==> src/rtl/transposed_fir_param_if.sv <==
// Sample/coefficient/result bundle for transposed_fir_param.
// master drives samples and coefficient writes; slave is the filter.
interface transposed_fir_param_if #(
    parameter int DATA_W  = 3,
    parameter int COEFF_W = 16,
    parameter int OUT_W   = 16,
    parameter int AW      = 4
);
    logic                      en_sample;
    logic signed [DATA_W-1:0]  fir_in;
    logic                      clear;
    logic                      coeff_wr;
    logic [AW-1:0]             coeff_addr;
    logic signed [COEFF_W-1:0] coeff_data;
    logic                      coeff_commit;
    logic                      commit_pend;
    logic signed [OUT_W-1:0]   fir_out;
    logic                      valid;
    logic                      sat;
    logic                      primed;

    modport master (
        output en_sample, fir_in, clear, coeff_wr, coeff_addr, coeff_data, coeff_commit,
        input  commit_pend, fir_out, valid, sat, primed
    );

    modport slave (
        input  en_sample, fir_in, clear, coeff_wr, coeff_addr, coeff_data, coeff_commit,
        output commit_pend, fir_out, valid, sat, primed
    );
endinterface

==> src/rtl/transposed_fir_param.sv <==
// Transposed-form FIR with double-buffered coefficients, rounding shift and saturation.
// Latency 1 clk from strobe to valid; one sample per clk, no back-pressure.
module transposed_fir_param #(
    parameter int  NUM_TAPS = 10,
    parameter int  DATA_W   = 3,
    parameter int  COEFF_W  = 16,
    parameter int  OUT_W    = 16,
    parameter int  SHIFT    = 0,
    localparam int ACC_W    = DATA_W + COEFF_W + $clog2(NUM_TAPS),
    localparam int AW       = $clog2(NUM_TAPS)
) (
    input logic                  clk,
    input logic                  rst_n,
    transposed_fir_param_if.slave bus
);
    localparam int CNT_W = $clog2(NUM_TAPS + 1);
    localparam logic [CNT_W-1:0] FULL_CNT = CNT_W'(NUM_TAPS);
    localparam logic [AW:0]      NT_ADDR  = (AW + 1)'(NUM_TAPS);
    localparam logic signed [ACC_W:0] MAXV = (ACC_W + 1)'(2 ** (OUT_W - 1) - 1);
    localparam logic signed [ACC_W:0] MINV = ~MAXV;

    logic signed [COEFF_W-1:0] shadow [NUM_TAPS];
    logic signed [COEFF_W-1:0] active [NUM_TAPS];
    logic signed [COEFF_W-1:0] coef   [NUM_TAPS];
    logic signed [ACC_W-1:0]   prod   [NUM_TAPS];
    logic signed [ACC_W-1:0]   z      [1:NUM_TAPS-1];
    logic signed [ACC_W-1:0]   x_ext;
    logic signed [ACC_W-1:0]   acc;
    logic signed [ACC_W:0]     acc_ext;
    logic signed [ACC_W:0]     r;
    logic signed [OUT_W-1:0]   sat_val;
    logic                      sat_flag;
    logic                      accept;
    logic                      copy;
    logic                      pend;
    logic [CNT_W-1:0]          cnt;
    logic signed [OUT_W-1:0]   out_q;
    logic                      valid_q;
    logic                      sat_q;
    logic                      primed_q;

    // Clear outranks a coincident strobe: the sample is dropped and no copy happens.
    assign accept = bus.en_sample & ~bus.clear;
    assign copy   = accept & pend;
    assign x_ext  = {{(ACC_W - DATA_W){bus.fir_in[DATA_W-1]}}, bus.fir_in};

    // While a commit is pending the shadow bank feeds the multipliers, so the
    // sample that triggers the copy already sees the new coefficients.
    always_comb begin
        for (int k = 0; k < NUM_TAPS; k++) begin
            coef[k] = pend ? shadow[k] : active[k];
            prod[k] = x_ext * {{(ACC_W - COEFF_W){coef[k][COEFF_W-1]}}, coef[k]};
        end
    end

    assign acc     = prod[0] + z[1];
    assign acc_ext = {acc[ACC_W-1], acc};

    generate
        if (SHIFT > 0) begin : g_round
            localparam logic signed [ACC_W:0] HALF = (ACC_W + 1)'(2 ** (SHIFT - 1));
            assign r = (acc_ext + HALF) >>> SHIFT;
        end else begin : g_noround
            assign r = acc_ext;
        end
    endgenerate

    always_comb begin
        sat_val  = r[OUT_W-1:0];
        sat_flag = 1'b0;
        if (r > MAXV) begin
            sat_val  = MAXV[OUT_W-1:0];
            sat_flag = 1'b1;
        end else if (r < MINV) begin
            sat_val  = MINV[OUT_W-1:0];
            sat_flag = 1'b1;
        end
    end

    always_ff @(posedge clk or negedge rst_n) begin
        if (!rst_n) begin
            for (int k = 0; k < NUM_TAPS; k++) begin
                shadow[k] <= '0;
                active[k] <= '0;
            end
            pend <= 1'b0;
        end else begin
            if (bus.coeff_wr && ({1'b0, bus.coeff_addr} < NT_ADDR))
                shadow[bus.coeff_addr] <= bus.coeff_data;
            if (copy) begin
                for (int k = 0; k < NUM_TAPS; k++) active[k] <= shadow[k];
                pend <= 1'b0;
            end else if (bus.coeff_commit) begin
                pend <= 1'b1;
            end
        end
    end

    always_ff @(posedge clk or negedge rst_n) begin
        if (!rst_n) begin
            for (int k = 1; k < NUM_TAPS; k++) z[k] <= '0;
            cnt      <= '0;
            primed_q <= 1'b0;
            out_q    <= '0;
            sat_q    <= 1'b0;
            valid_q  <= 1'b0;
        end else begin
            valid_q <= accept;
            if (bus.clear) begin
                for (int k = 1; k < NUM_TAPS; k++) z[k] <= '0;
                cnt      <= '0;
                primed_q <= 1'b0;
            end else if (bus.en_sample) begin
                for (int k = 1; k < NUM_TAPS - 1; k++) z[k] <= z[k+1] + prod[k];
                z[NUM_TAPS-1] <= prod[NUM_TAPS-1];
                out_q <= sat_val;
                sat_q <= sat_flag;
                if (cnt != FULL_CNT) cnt <= cnt + 1'b1;
                primed_q <= primed_q | (cnt == FULL_CNT - 1'b1);
            end
        end
    end

    assign bus.commit_pend = pend;
    assign bus.fir_out     = out_q;
    assign bus.valid       = valid_q;
    assign bus.sat         = sat_q;
    assign bus.primed      = primed_q;
endmodule

==> src/flat_wrapper.sv <==
// flat-port wrapper written by rule: the top's interface ports become plain ports
module transposed_fir_param_flat 
#(
    parameter int  NUM_TAPS = 10,
    parameter int  DATA_W   = 3,
    parameter int  COEFF_W  = 16,
    parameter int  OUT_W    = 16,
    parameter int  SHIFT    = 0,
    localparam int ACC_W    = DATA_W + COEFF_W + $clog2(NUM_TAPS),
    localparam int AW       = $clog2(NUM_TAPS)
)
  (clk, rst_n, bus_en_sample, bus_fir_in, bus_clear, bus_coeff_wr, bus_coeff_addr, bus_coeff_data, bus_coeff_commit, bus_commit_pend, bus_fir_out, bus_valid, bus_sat, bus_primed);
  transposed_fir_param_if #(.DATA_W(DATA_W), .COEFF_W(COEFF_W), .OUT_W(OUT_W), .AW((4))) bus_i ();
  input logic clk;
  input logic rst_n;
  input wire logic [$bits(bus_i.en_sample)-1:0] bus_en_sample;
  input wire logic [$bits(bus_i.fir_in)-1:0] bus_fir_in;
  input wire logic [$bits(bus_i.clear)-1:0] bus_clear;
  input wire logic [$bits(bus_i.coeff_wr)-1:0] bus_coeff_wr;
  input wire logic [$bits(bus_i.coeff_addr)-1:0] bus_coeff_addr;
  input wire logic [$bits(bus_i.coeff_data)-1:0] bus_coeff_data;
  input wire logic [$bits(bus_i.coeff_commit)-1:0] bus_coeff_commit;
  output wire logic [$bits(bus_i.commit_pend)-1:0] bus_commit_pend;
  output wire logic [$bits(bus_i.fir_out)-1:0] bus_fir_out;
  output wire logic [$bits(bus_i.valid)-1:0] bus_valid;
  output wire logic [$bits(bus_i.sat)-1:0] bus_sat;
  output wire logic [$bits(bus_i.primed)-1:0] bus_primed;
  assign bus_i.en_sample = bus_en_sample;
  assign bus_i.fir_in = bus_fir_in;
  assign bus_i.clear = bus_clear;
  assign bus_i.coeff_wr = bus_coeff_wr;
  assign bus_i.coeff_addr = bus_coeff_addr;
  assign bus_i.coeff_data = bus_coeff_data;
  assign bus_i.coeff_commit = bus_coeff_commit;
  assign bus_commit_pend = bus_i.commit_pend;
  assign bus_fir_out = bus_i.fir_out;
  assign bus_valid = bus_i.valid;
  assign bus_sat = bus_i.sat;
  assign bus_primed = bus_i.primed;
  transposed_fir_param #(.NUM_TAPS(NUM_TAPS), .DATA_W(DATA_W), .COEFF_W(COEFF_W), .OUT_W(OUT_W), .SHIFT(SHIFT)) u_core (.clk(clk), .rst_n(rst_n), .bus(bus_i));
endmodule
==> config.mk <==
export PLATFORM = asap7
export DESIGN_NAME = transposed_fir_param_flat
export DESIGN_NICKNAME = d
export VERILOG_FILES = /design/src/rtl/transposed_fir_param_if.sv /design/src/rtl/transposed_fir_param.sv /design/src/flat_wrapper.sv
export SDC_FILE = /design/constraint.sdc
export NUM_CORES = 2
export LEC_CHECK = 0
export BUFFER_PORTS_ARGS = -buffer_cell BUFx2_ASAP7_75t_R
export CORE_MARGIN = 1
export CORE_UTILIZATION = 45
export CORNER = WC
export DETAILED_ROUTE_END_ITERATION = 10
export PLACE_DENSITY = 0.72
export RECOVER_POWER = 100
export SYNTH_ARGS = -nofsm -noshare
export SYNTH_HDL_FRONTEND = slang
export SYNTH_SLANG_ARGS = --single-unit
==> constraint.sdc <==
# times in ps, capacitances in fF
create_clock -name clk -period 1832 [get_ports clk]
set_clock_uncertainty 20 [all_clocks]
set_input_delay 91.6 -clock clk [delete_from_list [all_inputs] [get_ports clk]]
set_output_delay 91.6 -clock clk [all_outputs]
set_load 2 [all_outputs]
==> impl_metrics.py <==
metrics = {
    "run_status": {
        "status": "finished, violations left",
        "violations": "slew limit",
    },
    "pwr": {
        "p_per_area_nw_per_um2": 3180,
        "clockPowerShare_pct": 8.5,
        "comb_power_share_pct": 74.2,
        "p_sw_mw": 1.15,
        "swShare_pct": 43.5,
        "vdd_drop_max_v": 0.00117,
        "power.internal_mw": 1.48,
        "total_power_mw": 2.64,
        "p_leak_nw": 7890,
        "p_seq_share_pct": 17.3,
    },
    "worst_setup_path": {
        "setup.worst_path.end": "u_core.z[206]$_DFFE_PN0P_",
        "cp_num_buf_inv": 3,
        "timing.critical_path.mode_cell": "FAx1",
        "worstPathRequired_ps": 1938,
        "crit_family": "adder cells",
        "crit_start": "u_core.bus.commit_pend$_DFFE_PN0P_",
        "critPathMaxFanout": 60,
        "r2r_setup_slack_ps": 218,
        "start_kind": "flip-flop",
        "crit_type": "flip-flop to flip-flop",
        "slowest_stage": "INVx4",
        "reg2regPathDepth": 21,
        "cp-end-kind": "flip-flop",
        "reg2reg_from": "u_core.bus.commit_pend$_DFFE_PN0P_",
        "r2r_end": "u_core.z[206]$_DFFE_PN0P_",
        "critPathMaxStageDelay_ps": 143,
        "cp.depth": 21,
        "worstPathArrival_ps": 1720,
        "path_cells": "BUFx5 -> INVx4 -> BUFx2 -> AOI21x1 -> NAND2x1 -> FAx1 -> XNOR2x2 -> AND2x2 -> FAx1 -> FAx1 -> FAx1 -> AND2x2 -> AO31x2 -> OA22x2 -> MAJx2 -> OA21x2 -> OR3x1 -> AND2x2 -> OA211x2 -> OA221x2 -> AO221x1",
    },
    "sta": {
        "period_needed_ps": 1614,
        "fmax_mhz": 620,
        "relSlewSlack_pct": -92.7,
        "finalSetupTns_ps": 0,
        "rsz0062_at_grt": "false",
        "slew_viol_final": 933,
        "finalHoldViolations": 0,
        "timing.hold.ws_ps": 9.48,
        "setup_viol": 0,
        "worst_pin_slew_ps": 617,
        "period_share_pct": 88.1,
    },
    "synthesis": {
        "synth_comb_area_leader": "simple AND/OR/NAND/NOR gates",
        "yosys-top-cells-area": "DFFASRHQNx1, XNOR2x2, NAND2x1, FAx1, AOI21x1",
        "ys_async_sr_fraction_pct": 100,
        "synth_compound_area_share_pct": 21.8,
        "yosys.area.top_type": "DFFASRHQNx1",
        "ys_ff_latch": 544,
        "synth.distinct_cells": 46,
        "synth_cells": 6010,
        "yosysMostFrequentCell": "NAND2x1",
        "synth.avg_cell_area_um2": 0.133,
        "yosys.area_share.simple_pct": 24.4,
        "syn_area_um2": 798,
        "synth_commonest_cells": "NAND2x1, DFFASRHQNx1, AND2x2",
        "synth_top_area_share_pct": 25.8,
        "ys.flop_type": "DFFASRHQNx1",
        "seq_area_frac_synth_pct": 25.8,
        "synth_warnings": 1,
        "synth-xor-area-share_pct": 13.1,
        "synth_fa_ha_area_share_pct": 9.25,
    },
    "floorplan": {
        "fp.coreArea_um2": 1760,
        "initial_core_util_pct": 45.3,
        "placementRows": 155,
        "io_pins": 49,
        "dieArea_um2": 1950,
        "die_h_um": 44.1,
        "die_w_um": 44.1,
    },
    "global_routing": {
        "grt_busiest_layer": "M2",
        "grt_use_m3_pct": 22.2,
        "track_usage_pct": 10.5,
        "grt_overflow_total": 0,
        "grt_pass1_wl_um": 26700,
        "grt_pass1_vias": 49183,
        "grt_max_degree": 89,
        "grt.m4_usage_pct": 1.90,
        "use_m2_pct": 25.8,
    },
    "placement": {
        "dp_cells": 6678,
        "gp_congestion": 0.593,
        "hpwl_um": 12700,
        "io_buffers": 48,
    },
    "cts": {
        "cts_htree_levels": 2,
        "tritoncts": "built",
        "cts_sinks": 544,
        "clkTransAtPathRegs_ps": 24,
        "cts_root_buf": "BUFx8",
        "clock_path_buffers": 3,
        "cts_buffers": 35,
        "clk_latency_ps": 143,
    },
    "worst_hold_path": {
        "hold_class": "input pin to flip-flop",
    },
    "layout": {
        "nets": 6592,
        "n_fill_cell": 8586,
        "fin_util_pct": 47.2,
        "fin_cells": 6750,
        "areaGrowthSynthToFinish_pct": 4.18,
        "antennaDiodeCount": 0,
        "drive_above_1_share_pct": 34.1,
    },
    "routing": {
        "drcViolationCount": 0,
        "finalWirelength_um": 17400,
        "vias_per_cell": 8.20,
        "wire_per_inst_um": 2.57,
        "drtIter0Drc": 1350,
        "vias": 55348,
        "firstDrtPassIters": 4,
        "antenna_left": 0,
    },
    "run": {
        "drv_cap": 0,
    },
}
[worst reg2reg max path, stage by stage (launching register included)]
cell	delay, ps
DFFASRHQNx1	86
BUFx5	73
INVx4	168
BUFx2	154
AOI21x1	63
NAND2x1	38
FAx1	136
XNOR2x2	83
AND2x2	36
FAx1	117
FAx1	87
FAx1	69
AND2x2	49
AO31x2	30
OA22x2	45
MAJx2	48
OA21x2	45
OR3x1	50
AND2x2	40
OA211x2	55
OA221x2	57
AO221x1	47
[flip-flops by register name, indices dropped and copies added (netlist names)]
name and flops:
u_core.bus.sat 1, u_core.bus.commit_pend 1, u_core.active 160, u_core.bus.fir_out 16, u_core.bus.valid 1, u_core.cnt 4, u_core.shadow 160, u_core.z 200
u_core.bus.primed 1
[cell type report]
| type | instances | area (um^2) | area share [%] |
|---|---|---|---|
| Clock buffer | 46 | 12.2 | 1.47 |
| Tap cell | 388 | 11.3 | 1.36 |
| Tie cell | 544 | 23.8 | 2.86 |
| Sequential cell | 544 | 206 | 24.8 |
| Clock inverter | 16 | 2.81 | 0.339 |
| Multi-Input combinational cell | 4702 | 547 | 65.8 |
| Inverter | 390 | 17.2 | 2.07 |
| Timing Repair Buffer | 120 | 10.6 | 1.28 |
[cells by family after synthesis]
logic type	Yosys count
flip-flops	544
AO/OA/AOI/OAI	1456
buffers and inverters	763
AND/OR/NAND/NOR	2156
other	1
adder cells (fa/ha/maj)	437
XOR/XNOR	653
[layer usage]
layer | share of wire, % | vias to the layer above | routed length, um
M1 | - | 20024 | -
M2 | 37 | 32148 | 6480
M3 | 51 | 3034 | 8890
M4 | 10 | 140 | 1820
M5 | 1.1 | 2 | 184
M6 | 0.012 | 0 | 2
M7 | 0 | - | 0
[worst min-delay path by stage]
stage	startpoint	end	slack, ps	cells after the start
final	bus_coeff_data[1]	u_core.shadow[17]$_DFFE_PN0P_	9	2
after global routing	bus_coeff_data[1]	u_core.shadow[33]$_DFFE_PN0P_	1	2
after CTS	bus_coeff_data[1]	u_core.shadow[17]$_DFFE_PN0P_	2	2
after detailed placement	u_core.active[76]$_DFFE_PN0P_	u_core.active[76]$_DFFE_PN0P_	62	1
after global placement	u_core.active[27]$_DFFE_PN0P_	u_core.active[27]$_DFFE_PN0P_	61	1
after floorplan	rst_n	u_core.active[0]$_DFFE_PN0P_	43	0
[power groups by stage]
stage / combinational [mW] / clock (mW) / sequential, mW
final: 1.96 / 0.224 / 0.456
after detailed placement: 1.95 / 0 / 0.459
after global placement: 1.94 / 0 / 0.458
after floorplan: 1.80 / 0 / 0.428
after global routing: 2.05 / 0.235 / 0.461
after CTS: 1.96 / 0.226 / 0.454
[cells in the final DEF, fill, tap and decap left out, drive strengths merged, types with 30 or more instances in the layout]
cell,Yosys,routed
AO22,73,73
BUF,373,166
INV,390,401
AOI22,37,37
AND3,280,280
OA21,217,217
AO221,33,33
OA211,117,117
DFFASRHQN,544,544
OR4,52,52
TIEHI,1,544
OAI21,66,66
FA,226,226
NAND2,563,563
XNOR2,436,436
OAI22,81,81
XOR2,217,217
AO21,284,284
AOI211,31,31
AO32,63,63
AND4,53,53
AND2,477,477
NAND3,30,30
OR2,227,227
MAJ,211,211
NOR2,296,296
AOI21,363,363
OR3,126,126
[metrics by stage]
step	instance area, um^2	worst slack, ps
after floorplan	822	334
after global placement	816	280
after detailed placement	816	265
after CTS	831	248
after global routing	831	171
final	831	218
[timing repair]
item | 4_1_cts | 5_1_grt
hold endpoints to repair | 68 | 0
hold buffers | 8 | 0
setup buffers | 0 | 0
(Power assumes the default switching activity.)
